**config.mk**
```make
export PLATFORM = ihp-sg13g2
export DESIGN_NAME = q_action_select_flat
export DESIGN_NICKNAME = d
export VERILOG_FILES = /design/src/rtl/q_action_select_pkg.sv /design/src/rtl/q_action_select_if.sv /design/src/rtl/q_action_select_max_cmp.sv /design/src/rtl/q_action_select.sv /design/src/flat_wrapper.sv
export SDC_FILE = /design/constraint.sdc
export NUM_CORES = 1
export LEC_CHECK = 0
export BUFFER_PORTS_ARGS = -buffer_cell sg13g2_buf_4
export CAP_MARGIN = 40
export CORE_ASPECT_RATIO = 0.9
export CORE_MARGIN = 22
export CORE_UTILIZATION = 45
export DETAILED_ROUTE_END_ITERATION = 6
export HOLD_SLACK_MARGIN = 0.03
export MAX_ROUTING_LAYER = Metal4
export PLACE_DENSITY = 0.78
export SLEW_MARGIN = 20
export SYNTH_ARGS = -nofsm -noshare
export SYNTH_HDL_FRONTEND = slang
export SYNTH_HIERARCHICAL = 1
export SYNTH_SLANG_ARGS = --single-unit
```
**constraint.sdc**
```tcl
create_clock -name clk -period 1.7 [get_ports clk]
set_clock_uncertainty 0.2 [all_clocks]
set_input_delay 0.085 -clock clk [delete_from_list [all_inputs] [get_ports clk]]
set_output_delay 0.085 -clock clk [all_outputs]
set_load 0.02 [all_outputs]
```
**src/rtl/q_action_select_pkg.sv**
```systemverilog
// -----------------------------------------------------------------------------
// q_pkg
// Shared types and constants for the Q-learning action selector:
//   N_CELLS / Q_W / STATE_W / ADDR_W  - board and Q-table geometry
//   q_val_t                           - signed Q-value
//   cell_t                            - board cell index 0..8
//   sel_state_t                       - selector FSM states
//   mod9_nibble()                     - 4-bit value reduced modulo 9
//   first_legal_from()                - first legal cell scanning circularly
// -----------------------------------------------------------------------------
package q_pkg;

  localparam int N_CELLS = 9;
  localparam int Q_W     = 16;
  localparam int STATE_W = 15;
  localparam int ADDR_W  = 18;

  typedef logic signed [Q_W-1:0] q_val_t;
  typedef logic [3:0]            cell_t;

  typedef enum logic [1:0] {
    IDLE,
    READ,
    DRAIN,
    DONE
  } sel_state_t;

  // A 4-bit value is at most 15, so a single conditional subtract is enough.
  function automatic cell_t mod9_nibble(input logic [3:0] v);
    return (v >= 4'd9) ? cell_t'(v - 4'd9) : cell_t'(v);
  endfunction

  // First cell with mask bit set, starting at r and wrapping 8 -> 0.
  // Returns r when the mask is empty (that case never reaches a result).
  function automatic cell_t first_legal_from(input logic [N_CELLS-1:0] mask,
                                             input cell_t              r);
    cell_t res;
    cell_t c;
    logic  found;
    res   = r;
    found = 1'b0;
    for (int i = 0; i < N_CELLS; i++) begin
      c = cell_t'((int'(r) + i) % N_CELLS);
      if (!found && mask[c]) begin
        res   = c;
        found = 1'b1;
      end
    end
    return res;
  endfunction

endpackage

```
**src/rtl/q_action_select_if.sv**
```systemverilog
// -----------------------------------------------------------------------------
// q_action_select_if
// Q-table RAM read port.
//   q_rd_en    read strobe
//   q_rd_addr  read address (state_idx*9 + cell)
//   q_rd_data  read data, valid exactly one cycle after q_rd_en
// Modports: master = the selector, slave = the Q-table RAM.
// -----------------------------------------------------------------------------
interface q_action_select_if;
  import q_pkg::*;

  logic              q_rd_en;
  logic [ADDR_W-1:0] q_rd_addr;
  q_val_t            q_rd_data;

  modport master (output q_rd_en, output q_rd_addr, input  q_rd_data);
  modport slave  (input  q_rd_en, input  q_rd_addr, output q_rd_data);

endinterface

```
**src/rtl/q_action_select_max_cmp.sv**
```systemverilog
// -----------------------------------------------------------------------------
// q_max_cmp
// Combinational running-max step shared by every cell of a scan.
//   best_i / best_idx_i    current best value and its cell
//   cand_i / cand_idx_i    candidate value and its cell
//   cand_legal_i           candidate may be considered
//   first_i                no legal candidate seen yet; candidate seeds the best
//   best_o / best_idx_o    updated best value and cell
// Replacement needs a strictly greater signed value, so ties keep the earlier
// (lower-index) cell.
// -----------------------------------------------------------------------------
module q_max_cmp
  import q_pkg::*;
(
  input  q_val_t best_i,
  input  cell_t  best_idx_i,
  input  q_val_t cand_i,
  input  cell_t  cand_idx_i,
  input  logic   cand_legal_i,
  input  logic   first_i,
  output q_val_t best_o,
  output cell_t  best_idx_o
);

  // NOTE: every output gets a default before any branch, so no latch is inferred.
  always_comb begin
    best_o     = best_i;
    best_idx_o = best_idx_i;
    if (cand_legal_i && (first_i || (cand_i > best_i))) begin
      best_o     = cand_i;
      best_idx_o = cand_idx_i;
    end
  end

endmodule

```
**src/rtl/q_action_select.sv**
```systemverilog
// -----------------------------------------------------------------------------
// q_action_select
// Sequential argmax over the 9 Q-values of one board state. Reads one Q-value
// per cycle from the Q-table RAM and folds it through a single comparator.
// Fixed latency: start accepted at edge T0 -> done sampled at T11 (T1 when the
// legal mask is empty).
//
// Ports
//   clk, rst        clock, synchronous active-high reset
//   start_i         request pulse, accepted only in IDLE
//   state_idx_i     board state to evaluate (sampled with start)
//   legal_mask_i    bit i set -> cell i legal (sampled with start)
//   explore_en_i    epsilon-greedy enable (sampled with start)
//   q_if            Q-table read port (master side)
//   busy_o          scan in progress (READ/DRAIN)
//   done_o          one-cycle completion pulse
//   action_o        selected cell, held until the next result
//   best_q_o        Q-value of the selected cell
//   no_move_o       legal mask was empty
//
// Configuration
//   Q_EXPLORE_EN    when defined, adds a 16-bit LFSR and epsilon-greedy
//                   exploration; otherwise explore_en_i is ignored.
// -----------------------------------------------------------------------------
module q_action_select
  import q_pkg::*;
#(
  parameter logic [7:0] EPS_THRESH = 8'd26
) (
  input  logic                clk,
  input  logic                rst,
  input  logic                start_i,
  input  logic [STATE_W-1:0]  state_idx_i,
  input  logic [N_CELLS-1:0]  legal_mask_i,
  input  logic                explore_en_i,
  q_action_select_if.master   q_if,
  output logic                busy_o,
  output logic                done_o,
  output cell_t               action_o,
  output q_val_t              best_q_o,
  output logic                no_move_o
);

  localparam cell_t LAST_CELL = cell_t'(N_CELLS - 1);

  sel_state_t         state_q, state_d;
  cell_t              cell_q, cell_d;
  logic [STATE_W-1:0] sidx_q;
  logic [N_CELLS-1:0] mask_q;

  // Read pipeline: data on q_rd_data belongs to the cell read one cycle ago.
  logic               rd_vld_q;
  cell_t              rd_cell_q;

  // Running best across the scan.
  q_val_t             acc_val_q;
  cell_t              acc_idx_q;
  logic               acc_first_q;

  // Held result.
  cell_t              action_q;
  q_val_t             best_q_q;
  logic               no_move_q;

  logic               accept;
  logic               cand_legal;
  q_val_t             cmp_val;
  cell_t              cmp_idx;
  logic [ADDR_W-1:0]  base_addr;

  assign accept = (state_q == IDLE) && start_i;

  // state_idx*9 as shift-and-add; fits in ADDR_W for every legal state.
  assign base_addr = (ADDR_W'(sidx_q) << 3) + ADDR_W'(sidx_q);

`ifdef Q_EXPLORE_EN
  logic [15:0] lfsr_q;
  logic        explore_q;
  cell_t       expl_cell_q;
  logic        lfsr_fb;

  // Taps for x^16 + x^14 + x^13 + x^11 + 1.
  assign lfsr_fb = lfsr_q[15] ^ lfsr_q[13] ^ lfsr_q[12] ^ lfsr_q[10];

  always_ff @(posedge clk) begin
    if (rst) begin
      lfsr_q      <= 16'hACE1;
      explore_q   <= 1'b0;
      expl_cell_q <= '0;
    end else begin
      lfsr_q <= {lfsr_q[14:0], lfsr_fb};
      if (accept) begin
        explore_q   <= explore_en_i && (lfsr_q[7:0] < EPS_THRESH);
        expl_cell_q <= first_legal_from(legal_mask_i, mod9_nibble(lfsr_q[11:8]));
      end
    end
  end

  // When exploring, only the pre-chosen cell is a candidate, so the comparator
  // simply captures its value and the scan latency stays unchanged.
  assign cand_legal = explore_q ? (rd_cell_q == expl_cell_q) : mask_q[rd_cell_q];
`else
  logic unused_explore;
  assign unused_explore = ^{explore_en_i, EPS_THRESH};
  assign cand_legal     = mask_q[rd_cell_q];
`endif

  q_max_cmp u_cmp (
    .best_i       (acc_val_q),
    .best_idx_i   (acc_idx_q),
    .cand_i       (q_if.q_rd_data),
    .cand_idx_i   (rd_cell_q),
    .cand_legal_i (cand_legal),
    .first_i      (acc_first_q),
    .best_o       (cmp_val),
    .best_idx_o   (cmp_idx)
  );

  // Next state and outputs.
  always_comb begin
    state_d        = state_q;
    cell_d         = cell_q;
    q_if.q_rd_en   = 1'b0;
    q_if.q_rd_addr = '0;
    busy_o         = 1'b0;
    done_o         = 1'b0;
    unique case (state_q)
      IDLE: begin
        if (start_i) begin
          state_d = (legal_mask_i == '0) ? DONE : READ;
          cell_d  = '0;
        end
      end
      READ: begin
        busy_o         = 1'b1;
        q_if.q_rd_en   = 1'b1;
        q_if.q_rd_addr = base_addr + ADDR_W'(cell_q);
        if (cell_q == LAST_CELL) state_d = DRAIN;
        else                     cell_d  = cell_q + cell_t'(1);
      end
      DRAIN: begin
        busy_o  = 1'b1;
        state_d = DONE;
      end
      DONE: begin
        done_o  = 1'b1;
        state_d = IDLE;
      end
      default: state_d = IDLE;
    endcase
  end

  // NOTE: sequential state uses non-blocking assignments only; the registers are
  // few and small, so all of them are reset explicitly.
  always_ff @(posedge clk) begin
    if (rst) begin
      state_q     <= IDLE;
      cell_q      <= '0;
      sidx_q      <= '0;
      mask_q      <= '0;
      rd_vld_q    <= 1'b0;
      rd_cell_q   <= '0;
      acc_val_q   <= '0;
      acc_idx_q   <= '0;
      acc_first_q <= 1'b1;
      action_q    <= '0;
      best_q_q    <= '0;
      no_move_q   <= 1'b0;
    end else begin
      state_q   <= state_d;
      cell_q    <= cell_d;
      rd_vld_q  <= q_if.q_rd_en;
      rd_cell_q <= cell_q;

      if (accept) begin
        sidx_q      <= state_idx_i;
        mask_q      <= legal_mask_i;
        acc_first_q <= 1'b1;
        if (legal_mask_i == '0) begin
          action_q  <= '0;
          best_q_q  <= '0;
          no_move_q <= 1'b1;
        end
      end

      if (rd_vld_q) begin
        acc_val_q <= cmp_val;
        acc_idx_q <= cmp_idx;
        if (cand_legal) acc_first_q <= 1'b0;
      end

      // DRAIN consumes cell 8; publish the comparator output directly so the
      // result is in place when done rises.
      if (state_q == DRAIN) begin
        action_q  <= cmp_idx;
        best_q_q  <= cmp_val;
        no_move_q <= 1'b0;
      end
    end
  end

  assign action_o  = action_q;
  assign best_q_o  = best_q_q;
  assign no_move_o = no_move_q;

endmodule
```
**src/flat_wrapper.sv**
```systemverilog
// flat-port wrapper written by rule: the top's interface ports become plain ports
module q_action_select_flat import q_pkg::*;
#(
  parameter logic [7:0] EPS_THRESH = 8'd26
)
  (clk, rst, start_i, state_idx_i, legal_mask_i, explore_en_i, busy_o, done_o, action_o, best_q_o, no_move_o, q_if_q_rd_en, q_if_q_rd_addr, q_if_q_rd_data);
  q_action_select_if q_if_i ();
  input  logic clk;
  input  logic rst;
  input  logic start_i;
  input  logic [STATE_W-1:0] state_idx_i;
  input  logic [N_CELLS-1:0] legal_mask_i;
  input  logic explore_en_i;
  output logic busy_o;
  output logic done_o;
  output cell_t action_o;
  output q_val_t best_q_o;
  output logic no_move_o;
  output wire logic [$bits(q_if_i.q_rd_en)-1:0] q_if_q_rd_en;
  output wire logic [$bits(q_if_i.q_rd_addr)-1:0] q_if_q_rd_addr;
  input wire logic [$bits(q_if_i.q_rd_data)-1:0] q_if_q_rd_data;
  assign q_if_q_rd_en = q_if_i.q_rd_en;
  assign q_if_q_rd_addr = q_if_i.q_rd_addr;
  assign q_if_i.q_rd_data = q_if_q_rd_data;
  q_action_select #(.EPS_THRESH(EPS_THRESH)) u_core (.clk(clk), .rst(rst), .start_i(start_i), .state_idx_i(state_idx_i), .legal_mask_i(legal_mask_i), .explore_en_i(explore_en_i), .q_if(q_if_i), .busy_o(busy_o), .done_o(done_o), .action_o(action_o), .best_q_o(best_q_o), .no_move_o(no_move_o));
endmodule
```
# Yosys cells after proc, flatten, opt, wreduce, memory -nomap -nowiden
# Cells that the tools add are included.
dict set report word_totals {
  register_bits 77
  in_bits 44
}
dict set report op_classes {
  n_addsub 3
  n_lt_le_gt_ge 2
  n_eq_ne 7
  n_mux 24
  reduce_logical 14
}
# cell count
set ops {}
lappend ops {{$mux W16} 4}
lappend ops {{$mux W4} 6}
lappend ops {{$add A18 B15 Y18} 1}
lappend ops {{$add A18 B4 Y18} 1}
lappend ops {{$mux W18} 1}
lappend ops {{$gt A16 B16 Y1} 1}
lappend ops {{$logic_not A9 Y1} 1}
lappend ops {{$pmux W2 S4} 1}
lappend ops {{$pmux W4 S2} 1}
lappend ops {{$mux W1} 7}
lappend ops {{$mux W2} 3}
lappend ops {{$reduce_and A2 Y1} 3}
lappend ops {{$reduce_bool A2 Y1} 3}
lappend ops {{$lt A4 B5 Y1 const B} 1}
lappend ops {{$add A4 B1 Y4 const B} 1}
lappend ops {{$bmux W1 S4} 1}
lappend ops {{$eq A2 B2 Y1 const B} 2}
lappend ops {{$eq A4 B4 Y1 const B} 1}
lappend ops {{$ne A2 B2 Y1 const B} 2}
lappend ops {{$reduce_or A2 Y1} 2}
lappend ops {{$reduce_and A3 Y1} 1}
lappend ops {{$eq A2 B1 Y1 const B} 1}
lappend ops {{$logic_and A1 B1 Y1} 2}
lappend ops {{$logic_not A2 Y1} 1}
lappend ops {{other kinds (2)} 2}

# Depth between registers and ports, before layout
# Gate-level depths: netlist of the first run.
dict set report depth {
  depth_word 5
  ltp_mapped 12
  depth_no_buf 10
}

# Cells and area by module
# Netlist of the first run, hierarchy kept.
# module instances cells_each area_per_inst_um2
set modules_own_cells {}
lappend modules_own_cells {q_action_select 1 640 9093.5}
lappend modules_own_cells {q_max_cmp 1 94 1155.7}

# Worst setup path before layout of the first run
# OpenSTA, ideal clock, no wires.
dict set report synth_timing {
  path_type {register to output}
  start {register u_core.sidx_q[0]}
  end {output q_if_q_rd_addr[16]}
  arrival_time_ns 1.717
  required_time_ns 1.415
  setup_slack_ns -0.302
  stages_incl_launch_ff 13
  n_path_buf 3
  path_cell_list {dfrbpq_1 -> buf_8 -> or2_1 -> buf_4 -> a21o_1 -> a21o_1 -> a221oi_1 -> a221oi_1 -> buf_4 -> or3_1 -> nand2b_1 -> a221oi_1 -> nor4_1}
}
dict set report synth_between {
  elab_chain_cells 3
}
# element line_no
set synth_rtl {}
lappend synth_rtl {{start, declared} q_action_select.sv:48} ;# logic [STATE_W-1:0] sidx_q;
lappend synth_rtl {{start signal, assigned} q_action_select.sv:176} ;# sidx_q <= state_idx_i;
lappend synth_rtl {{$add A18 B15 Y18} q_action_select.sv:74} ;# assign base_addr = (ADDR_W'(sidx_q) << 3) + ADDR_W'(sidx_q);
lappend synth_rtl {{$add A18 B4 Y18} q_action_select.sv:137} ;# q_if.q_rd_addr = base_addr + ADDR_W'(cell_q);
lappend synth_rtl {{$mux W18} q_action_select.sv:127} ;# unique case (state_q)
lappend synth_rtl {{end, declared} flat_wrapper.sv:20} ;# output wire logic [$bits(q_if_i.q_rd_addr)-1:0] q_if_q_rd_addr;
# Every way passes these cells.

# Final worst setup path of the first run
dict set report layout_timing {
  start {register u_core.sidx_q[3]}
  end {output q_if_q_rd_addr[16]}
}
# The elaborated chain is that of the path after synthesis.

==> out/qor.csv, run 1 <==
stage;metric;value;unit
worst_setup_path;critPathKind;register to primary output;
placement;portBuffers;84;
layout;mostFrequentLayoutCell;buf_1;
global_routing;grt_pass1_vias;6161;
clock_tree;clock_latency;0.29;ns
timing;setup_violations;51;
clock_tree;cts_buffer_depth;2;
worst_setup_path;crit_fanout;7;
timing;fin_crit_sh;135;%
status;violations;max-fanout violations, negative setup slack;
layout;layout-drive-gt1-share;20.5;%
run;maxCapViolCount;0;
global_routing;grt-ovfl-total;0;
layout;n_antenna_cell;0;
route;detail_route.wl_per_cell;22.1;µm
worst_setup_path;startpoint_type;register;
timing;fin_crit;2.30;ns
worst_setup_path;crit_arrival;2.01;ns
clock_tree;clkSlewWorstSetupHoldPaths;0.03;ns
worst_setup_path;crit_path_end_kind;primary output;
route;viasPerCell;5.68;
layout;area_growth;45.1;%
floorplanning;die_h;187;µm
power;peakVddDrop;8210;µV
yosys;avgSynthCellArea;14.0;µm²
placement;placed_area;0.0128;mm²
route;dr_wl_metal4;965;µm
yosys;netlist_instances;734;
yosys;yosysSeqAreaShare;36.8;%
global_routing;grt_max_degree;17;
yosys;synth_top_area_cell;dfrbpq_1;
floorplanning;dieWidth;203;µm
clock_tree;clkSinkCount;77;
route;drc_errors;0;
route;first_iter_violations;297;
timing;tightest_slew;0.399;ns
route;wl_metal3;10400;µm
timing;maxSlewViolCount;0;
global_routing;grt_pass1_wl;37500;µm
floorplanning;floorplan.tapcells;0;
route;routed_wl;23800;µm
floorplanning;rows;37;
route;drtPass1Iterations;5;
route;metal2_length;12400;µm
clock_tree;htreeDepth;4;
timing;hold_violations;0;
timing;final.setup.tns;-11.52;ns
yosys;synth_cell_types;36;
worst_setup_path;reg2reg_setup_slack;-0.20;ns
hold_path;min_path_type;register to register;
route;postRouteAntennaNets;0;
placement;gp_congestion;0.666;
timing;whs;0.0984;ns
floorplanning;die-area;0.0380;mm²
clock_tree;clock-root-buffer;buf_8;
yosys;syn_area;0.0102;mm²
clock_tree;tritoncts;built;
layout;nNetsFinal;1120;
yosys;yosysWarningCount;5;
timing;maxSlewHeadroom;84.1;%
floorplanning;core;0.0222;mm²
global_routing;grt_usage;11.6;%
layout;fillers;1114;
status;run_status;complete, but fails checks;
placement;hpwl;17800;µm
yosys;ys_top_cells_by_area;dfrbpq_1 (37%), nand2_1 (9.3%), a21oi_1 (7.9%), xnor2_1 (4.8%), mux2_1 (4.4%);
yosys;yosys_register_bits;77;
power;p_leak;569;nW
floorplanning;initial_core_util;46.1;%
timing;drv_fanout;1;
worst_setup_path;cp.required;1.41;ns
timing;clock.fmax;0.436;GHz
power;p_per_area;369;mW/mm²
floorplanning;num_io_pins;86;
power;p_total;5.49;mW
yosys;post-synth-top-area-fraction;36.8;%
route;via_count;6120;
layout;final_core_util;66.9;%
timing;rsz0062_at_grt;yes;
layout;final_cell_mix;buf_1 (151), nand2_1 (105), buf_4 (81);
clock_tree;numCtsBuffers;17;
global_routing;antenna_found_initial;0;
timing;worst_slack;-0.596;ns
layout;final_area;0.0149;mm²
sequential cells by signal (all words and copies together) (netlist names), 2 cells and up:
name and count:
u_core/acc_val_q 16, u_core/best_q_o 16, u_core/sidx_q 15, u_core/mask_q 9
u_core/acc_idx_q 4, u_core/action_o 4, u_core/cell_q 4, u_core/rd_cell_q 4
u_core/state_q 2
timing repair:
action                                  in CTS  in global routing
hold buffers                                45                  0
endpoints found under the hold margin       70                  0
gates cloned                                 0                  0
endpoints found under the setup margin      51                 53
pin swaps                                   31                 33
setup buffers                                6                  8
gates resized for setup                     53                 51
cell type report:
type                    instances  area, µm²  share of cell area, %
clock buffers                  17        749                   5.04
flip-flops and latches         77       3790                   25.5
clock inverters                 3       16.3                  0.110
multi-input cells             565       6030                   40.5
repair buffers                311       3580                   24.1
tie cells                      77        559                   3.76
inverters                      27        147                  0.988
worst paths after layout:
| kind | endpoint | cells after the start | start |
|---|---|---|---|
| worst max-delay path | q_if_q_rd_addr[16] | 12 | u_core/sidx_q[3] |
| worst min-delay path | u_core/mask_q[1] | 2 | u_core/mask_q[1] |
| worst max register to register | u_core/acc_val_q[3] | 11 | u_core/acc_val_q[11] |
| worst min register to register | u_core/mask_q[1] | 2 | u_core/mask_q[1] |
layer usage:
metal | track usage [%] | up-vias | share of wire, %
Metal1 | - | 3179 | -
Metal2 | 21.2 | 2754 | 52
Metal5 | - | - | 0
Metal3 | 13.0 | 187 | 44
Metal4 | 0.181 | 0 | 4.1
where the power goes:
part | switching, mW | internal (mW)
Sequential | 0.0392 | 2.54
Combinational | 0.468 | 0.445
Clock | 0.585 | 1.41
synthesized netlist by cell type, drive strengths merged:
cell type	number
a21o	9
a21oi	91
a221oi	20
a22oi	9
and2	9
and3	7
and4	2
buf	64
dfrbpq	77
inv	27
mux2	25
mux4	2
nand2	134
nand2b	32
nand3	38
nand3b	3
nand4	8
nor2	37
nor2b	16
nor3	15
nor4	9
o21ai	30
or2	9
or3	4
or4	5
tiehi	1
xnor2	34
xor2	17
metrics by stage:
stage	setup slack [ns]	instances
3_5_place_dp	-0.372	1003
4_1_cts	-0.595	1073
3_3_place_gp	-0.286	1003
5_1_grt	-0.729	1077
2_1_floorplan	-0.196	810
6_report	-0.596	1077
kinds of logic after synthesis:
group / Yosys count / synth area share (%)
DFF: 77 / 36.8
other: 1 / 0.0708
AOI/OAI and AO/OA: 159 / 15.7
buffers and inverters: 91 / 7.63
and+or+nand+nor: 328 / 27.4
muxes: 27 / 5.17
xor gates and xnor gates: 51 / 7.22
worst max-delay path, stage by stage, from the launching register on:
cell and delay (ns):
dfrbpq_2 0.21, buf_4 0.12, nand2_1 0.07, a21oi_1 0.09
nand3_1 0.10, a221oi_1 0.24, a221oi_1 0.11, buf_8 0.12
or3_1 0.18, nand2b_1 0.07, a221oi_1 0.11, nor4_2 0.14
buf_4 0.15
Power figures use the tool's default switching activity.
==> run 2: changes to the inputs <==
==> constraint.sdc (replaced) <==
create_clock -name clk -period 2.1 [get_ports clk]
set_clock_uncertainty 0.2 [all_clocks]
set_input_delay 0.105 -clock clk [delete_from_list [all_inputs] [get_ports clk]]
set_output_delay 0.105 -clock clk [all_outputs]
set_load 0.02 [all_outputs]
==> run 2 against run 1 <==
Net effect: the run still ends with max-fanout violations, negative setup slack unresolved; worst setup slack improved by 0.33 ns; utilization decreased by 3.1 points; cell count shrank 3.9%; design area is 4.7% lower; combinational power decreased by 25%; non-clock buffer count decreased by 42; critical endpoint is now q_if_q_rd_addr[14]; largest cell class unchanged.
==> out/qor.csv, run 2 (synthesis gave the netlist of run 1 again) <==
stage;metric;value;unit;change
layout;seq_area;0.00378;mm²;about the same
worst_setup_path;crit_path_end_kind;primary output;;
status;run_status;complete, but fails checks;;
layout;multi_input_area;0.00577;mm²;-4.3%
power;p_per_area;312;mW/mm²;-15%
route;routed_wl;22900;µm;-3.6%
timing;maxSlewViolCount;0;;unchanged
hold_path;min_path_type;register to register;;
layout;area_growth;38.3;%;
route;drtPass1Iterations;4;;-1
global_routing;grt_util_metal4;0.0603;%;-0.12 points
layout;layout-drive-gt1-share;15.1;%;-5.4 points
layout;final_cell_mix;nand2_1 (131), buf_1 (111), a21oi_1 (86);;
global_routing;antenna_found_initial;0;;unchanged
clock_tree;clkSinkCount;77;;unchanged
global_routing;use_metal2;20.3;%;-0.89 points
layout;nNetsFinal;1078;;-3.8%
layout;fillers;1115;;+0.090%
placement;hpwl;17000;µm;-4.9%
placement;placed_area;0.0122;mm²;-4.0%
timing;fin_crit_sh;113;%;
floorplanning;dieWidth;203;µm;unchanged
clock_tree;clock-root-buffer;buf_8;;
worst_setup_path;cp.required;1.79;ns;+0.38 ns
worst_setup_path;worstPathCellList;or2_1 > a21o_1 > a21o_1 > a221oi_1 > a221oi_1 > buf_2 > buf_8 > or3_1 > buf_2 > a21oi_2 > or3_1 > mux2_1 > buf_8;;
floorplanning;rows;37;;unchanged
placement;dp_slack;-0.0869;ns;+0.285 ns
layout;mostFrequentLayoutCell;nand2_1;;
worst_setup_path;cp_top_family;compound AO/OA/AOI/OAI gates;;
floorplanning;floorplan.tapcells;0;;unchanged
route;wl_metal3;10500;µm;+1.1%
layout;n_antenna_cell;0;;unchanged
clock_tree;tritoncts;built;;
placement;gp_congestion;0.665;;about the same
route;drc_errors;0;;unchanged
route;detail_route.wl_per_cell;22.2;µm;+0.31%
clock_tree;numCtsBuffers;17;;unchanged
clock_tree;clkSlewWorstSetupHoldPaths;0.03;ns;about the same
worst_setup_path;critPathKind;register to primary output;;
global_routing;grt_max_degree;17;;unchanged
placement;portBuffers;84;;unchanged
global_routing;grt_usage;11.5;%;-0.14 points
global_routing;metal3_usage;13.4;%;+0.39 points
global_routing;grt_pass1_vias;6176;;+0.24%
power;peakVddDrop;17600;µV;+110%
route;dr_wl_metal4;583;µm;-40%
timing;hold_violations;0;;unchanged
floorplanning;die-area;0.0380;mm²;unchanged
worst_setup_path;path_buf_inv;4;;+1
worst_setup_path;crit_fanout;5;;-2
clock_tree;clock_latency;0.30;ns;about the same
power;p_leak;610;nW;+7.1%
global_routing;grt-ovfl-total;0;;unchanged
floorplanning;num_io_pins;86;;unchanged
global_routing;grt_pass1_wl;36900;µm;-1.6%
timing;tightest_slew;0.574;ns;+0.175 ns
timing;setup_violations;8;;-84%
floorplanning;core;0.0222;mm²;unchanged
route;via_count;5882;;-3.9%
worst_setup_path;max_stage_delay;0.21;ns;-0.03 ns
timing;fin_crit;2.37;ns;
timing;worst_slack;-0.269;ns;+0.327 ns
worst_setup_path;startpoint_type;register;;
status;violations;max-fanout violations, negative setup slack;;
route;postRouteAntennaNets;0;;unchanged
timing;rsz0062_at_grt;yes;;
route;viasPerCell;5.68;;about the same
layout;final_area;0.0142;mm²;-4.7%
timing;drv_fanout;1;;unchanged
route;metal2_length;11900;µm;-4.8%
clock_tree;htreeDepth;4;;unchanged
floorplanning;die_h;187;µm;unchanged
timing;maxSlewHeadroom;77.1;%;-7.0 points
global_routing;busiest_layer;Metal2;;
floorplanning;initial_core_util;46.1;%;unchanged
worst_setup_path;crit_slowest_cell;a221oi_1;;
worst_setup_path;crit_arrival;2.06;ns;+0.05 ns
timing;clock.fmax;0.422;GHz;
clock_tree;cts_buffer_depth;2;;unchanged
route;first_iter_violations;338;;+14%
run;maxCapViolCount;0;;unchanged
-- run 2: changes by cell type in the layout (fill, tap and decap cells not counted), sizes merged --
cell	delta
dlygate4sd3	+3
buf	-45
-- run 2: cell type report --
class | count | area share (%)
clock buffers | 17 | 5.29
clock inverters | 3 | 0.115
inverters | 27 | 1.04
multi-input cells | 565 | 40.7
flip-flops and latches | 77 | 26.7
tie cells | 77 | 3.94
repair buffers | 269 | 22.2
-- run 2: final timing paths --
| kind | from | endpoint | slack (ns) | cells past startpoint |
|---|---|---|---|---|
| worst max register to register | u_core/acc_val_q[14] | u_core/best_q_o[6] | 0.19 | 10 |
| worst max-delay path | u_core/sidx_q[3] | q_if_q_rd_addr[14] | -0.27 | 13 |
| worst min-delay path | u_core/mask_q[7] | u_core/mask_q[7] | 0.10 | 2 |
| worst min register to register | u_core/mask_q[7] | u_core/mask_q[7] | 0.10 | 2 |
-- run 2: through the flow --
step / std cells / total power, mW / setup TNS [ns] / utilization (%) / hold WS (ns)
after floorplan: 810 / 2.49 / 0 / - / 0.0108
after global placement: 940 / 2.68 / -0.0170 / 55.1 / 0.0677
after detailed placement: 940 / 2.69 / -0.0869 / 55.1 / 0.0707
after CTS: 1030 / 4.42 / -1.19 / 63.2 / 0.102
after global routing: 1035 / 4.57 / -2.98 / 63.8 / 0.116
final: 1035 / 4.42 / -1.40 / 63.8 / 0.101
-- run 2: timing repair --
item / CTS / global route
resized for setup: 21 / 22
hold buffers: 48 / 0
setup buffers: 23 / 18
pin swaps: 34 / 20
endpoints found under the hold margin: 63 / 0
endpoints found under the setup margin: 9 / 35
-- run 2: per-layer routing --
layer   part of all wire [%]  vias to the layer above
Metal5                     0                        -
Metal4                   2.5                        0
Metal1                     -                     3084
Metal3                    46                      127
Metal2                    52                     2671
-- run 2: worst min-delay path: stages (launching register included) --
cell      delay, ns
dfrbpq_1       0.18
nand2_1        0.03
a21oi_1        0.05
-- run 2: power breakdown --
| part | internal [mW] | switching, mW |
|---|---|---|
| Combinational | 0.333 | 0.357 |
| Sequential | 2.05 | 0.0377 |
| Clock | 1.14 | 0.499 |
==> run 3: changes to the inputs <==
--- a/config.mk
+++ b/config.mk
@@ -10,6 +10,7 @@
 export CORE_ASPECT_RATIO = 0.9
 export CORE_MARGIN = 22
 export CORE_UTILIZATION = 45
+export CTS_BUF_LIST = sg13g2_buf_16
 export DETAILED_ROUTE_END_ITERATION = 6
 export HOLD_SLACK_MARGIN = 0.03
 export MAX_ROUTING_LAYER = Metal4
==> run 3 against run 2 <==
Net effect: largest power group unchanged; sequential cell count is the same; critical endpoint is now q_if_q_rd_addr[17]; first-iteration DRC count grew 8.3%; the flow still finishes with violations (max-fanout violations, negative setup slack); clock-buffer cell count is the same; non-clock buffer count shrank 9; design area shrank 0.35%.
==> out/qor.csv, run 3 (synthesis gave the netlist of run 1 again) <==
stage;metric;value;unit;change
layout;layout-drive-gt1-share;15.5;%;+0.42 points
status;run_status;complete, but fails checks;;
global_routing;grt_pass1_vias;6144;;-0.52%
layout;final_cell_mix;nand2_1 (131), buf_1 (105), buf_4 (85), a21oi_1 (85), tiehi (77);;
clock_tree;clkSlewWorstSetupHoldPaths;0.02;ns;about the same
global_routing;busiest_layer;Metal2;;
worst_setup_path;rr_endpoint;u_core/acc_val_q[10];;
power;p_per_area;314;mW/mm²;+0.75%
status;violations;max-fanout violations, negative setup slack;;
floorplanning;initial_core_util;46.1;%;unchanged
global_routing;grt_util_metal4;0.0482;%;-0.012 points
timing;hold_violations;0;;unchanged
layout;final_core_util;63.6;%;-0.22 points
floorplanning;num_io_pins;86;;unchanged
placement;dp_slack;-0.0869;ns;unchanged
worst_setup_path;critPathKind;register to primary output;;
timing;maxSlewHeadroom;77.2;%;+0.15 points
worst_setup_path;worstPathCellList;a21o_2 > a21o_1 > a21o_1 > a221oi_1 > a221oi_1 > buf_2 > or4_1 > and4_1 > buf_1 > a221oi_1 > buf_4;;
placement;portBuffers;84;;unchanged
clock_tree;clock-root-buffer;buf_16;;
placement;placedCellCount;940;;unchanged
placement;gp_congestion;0.665;;unchanged
global_routing;grt_max_degree;17;;unchanged
worst_setup_path;max_stage_delay;0.23;ns;+0.02 ns
clock_tree;cts_buffer_depth;2;;unchanged
worst_setup_path;reg2reg_from;u_core/rd_cell_q[0];;
route;drc_errors;0;;unchanged
worst_setup_path;crit_path_end;q_if_q_rd_addr[17];;
worst_setup_path;reg2reg_setup_slack;0.22;ns;+0.03 ns
timing;final.setup.tns;-0.787;ns;+0.613 ns
global_routing;metal3_usage;13.5;%;+0.063 points
floorplanning;die-area;0.0380;mm²;unchanged
power;p_total;4.44;mW;+0.40%
placement;hpwl;17000;µm;unchanged
worst_setup_path;cp_common_cell;a221oi_1;;
route;viasPerCell;5.68;;about the same
timing;fin_crit;2.29;ns;-0.0772 ns
hold_path;min_path_type;register to register;;
route;detail_route.wl_per_cell;22.4;µm;+0.93%
route;metal2_length;11800;µm;-0.85%
route;via_count;5831;;-0.87%
route;postRouteAntennaNets;0;;unchanged
floorplanning;dieWidth;203;µm;unchanged
floorplanning;die_h;187;µm;unchanged
route;dr_wl_metal4;687;µm;+18%
timing;fin_crit_sh;109;%;-3.7 points
timing;tightest_slew;0.571;ns;-0.00367 ns
global_routing;grt_pass1_wl;36700;µm;-0.68%
route;drtPass1Iterations;4;;unchanged
timing;drv_fanout;1;;unchanged
route;routed_wl;22900;µm;about the same
global_routing;grt-ovfl-total;0;;unchanged
worst_setup_path;crit_arrival;1.99;ns;-0.07 ns
timing;maxSlewViolCount;0;;unchanged
power;peakVddDrop;17300;µV;-1.8%
clock_tree;tritoncts;built;;
worst_setup_path;startpoint_type;register;;
timing;worst_slack;-0.191;ns;+0.0772 ns
floorplanning;core;0.0222;mm²;unchanged
floorplanning;floorplan.tapcells;0;;unchanged
timing;rsz0062_at_grt;yes;;
layout;n_antenna_cell;0;;unchanged
power;p_leak;613;nW;+0.47%
run;maxCapViolCount;0;;unchanged
worst_setup_path;startpoint;u_core/sidx_q[3];;
timing;clock.fmax;0.436;GHz;+3.4%
route;first_iter_violations;366;;+8.3%
worst_setup_path;crit_fanout;5;;unchanged
clock_tree;clkSinkCount;77;;unchanged
layout;fillers;1117;;+0.18%
route;wl_metal3;10500;µm;about the same
clock_tree;clock_latency;0.22;ns;-0.08 ns
layout;nNetsFinal;1069;;-0.83%
clock_tree;htreeDepth;4;;unchanged
global_routing;use_metal2;20.0;%;-0.25 points
worst_setup_path;crit_slowest_cell;or4_1;;
layout;area_growth;37.8;%;
global_routing;grt_usage;11.4;%;-0.054 points
worst_setup_path;ff2ff_path_depth;10;;unchanged
hold_path;hold_depth;2;;unchanged
worst_setup_path;cp.required;1.79;ns;about the same
clock_tree;numCtsBuffers;17;;unchanged
timing;setup_violations;8;;unchanged
layout;mostFrequentLayoutCell;nand2_1;;
global_routing;antenna_found_initial;0;;unchanged
floorplanning;rows;37;;unchanged
worst_setup_path;crit_path_end_kind;primary output;;
layout;finalNonFillerCells;1026;;-0.87%
==> run 3: cell types whose count changed in the layout (fill, tap and decap cells not counted), sizes merged <==
cell	delta
buf	-5
dlygate4sd3	-4
==> run 3: critical path, delay by kind of cell, from the launching register on <==
kind | cells | cell delay, ns
compound gates | 6 | 0.86
buf+inv | 3 | 0.35
flops | 1 | 0.20
simple gates | 2 | 0.36
==> run 3: metal layers <==
metal | part of all wire (%) | up-vias
Metal4 | 3.0 | 0
Metal1 | - | 3067
Metal3 | 46 | 128
Metal5 | 0 | -
Metal2 | 51 | 2636
==> run 3: power by group <==
group / total, mW / switching, mW / internal (mW)
Sequential: 2.09 / 0.0376 / 2.06
Clock: 1.67 / 0.497 / 1.17
Combinational: 0.680 / 0.356 / 0.324
==> run 3: worst min-delay path by stage <==
| stage | start | to |
|---|---|---|
| after floorplan | legal_mask_i[0] | u_core/mask_q[0] |
| after global placement | rst | u_core/mask_q[0] |
| after detailed placement | rst | u_core/mask_q[1] |
| after CTS | u_core/mask_q[7] | u_core/mask_q[7] |
| after global routing | u_core/mask_q[7] | u_core/mask_q[7] |
| final | u_core/mask_q[7] | u_core/mask_q[7] |
==> run 3: layout make-up <==
type / instances / area, µm² / area share [%]
clock buffers: 17 / 771 / 5.46
clock inverters: 3 / 16.3 / 0.116
inverters: 27 / 147 / 1.04
multi-input cells: 565 / 5780 / 40.9
flip-flops and latches: 77 / 3780 / 26.8
tie cells: 77 / 559 / 3.96
repair buffers: 260 / 3070 / 21.7
==> run 3: through the flow <==
step	area, µm²	hold slack [ns]
after floorplan	10800	0.0108
after global placement	12200	0.0677
after detailed placement	12200	0.0707
after CTS	13900	0.100
after global routing	14100	0.115
final	14100	0.100
==> run 3: what timing repair did <==
action,in CTS,in global routing
setup buffers,15,13
hold endpoints to repair,54,0
hold buffers,44,0
setup endpoints to repair,8,42
gates resized for setup,22,25
pin swaps,33,31
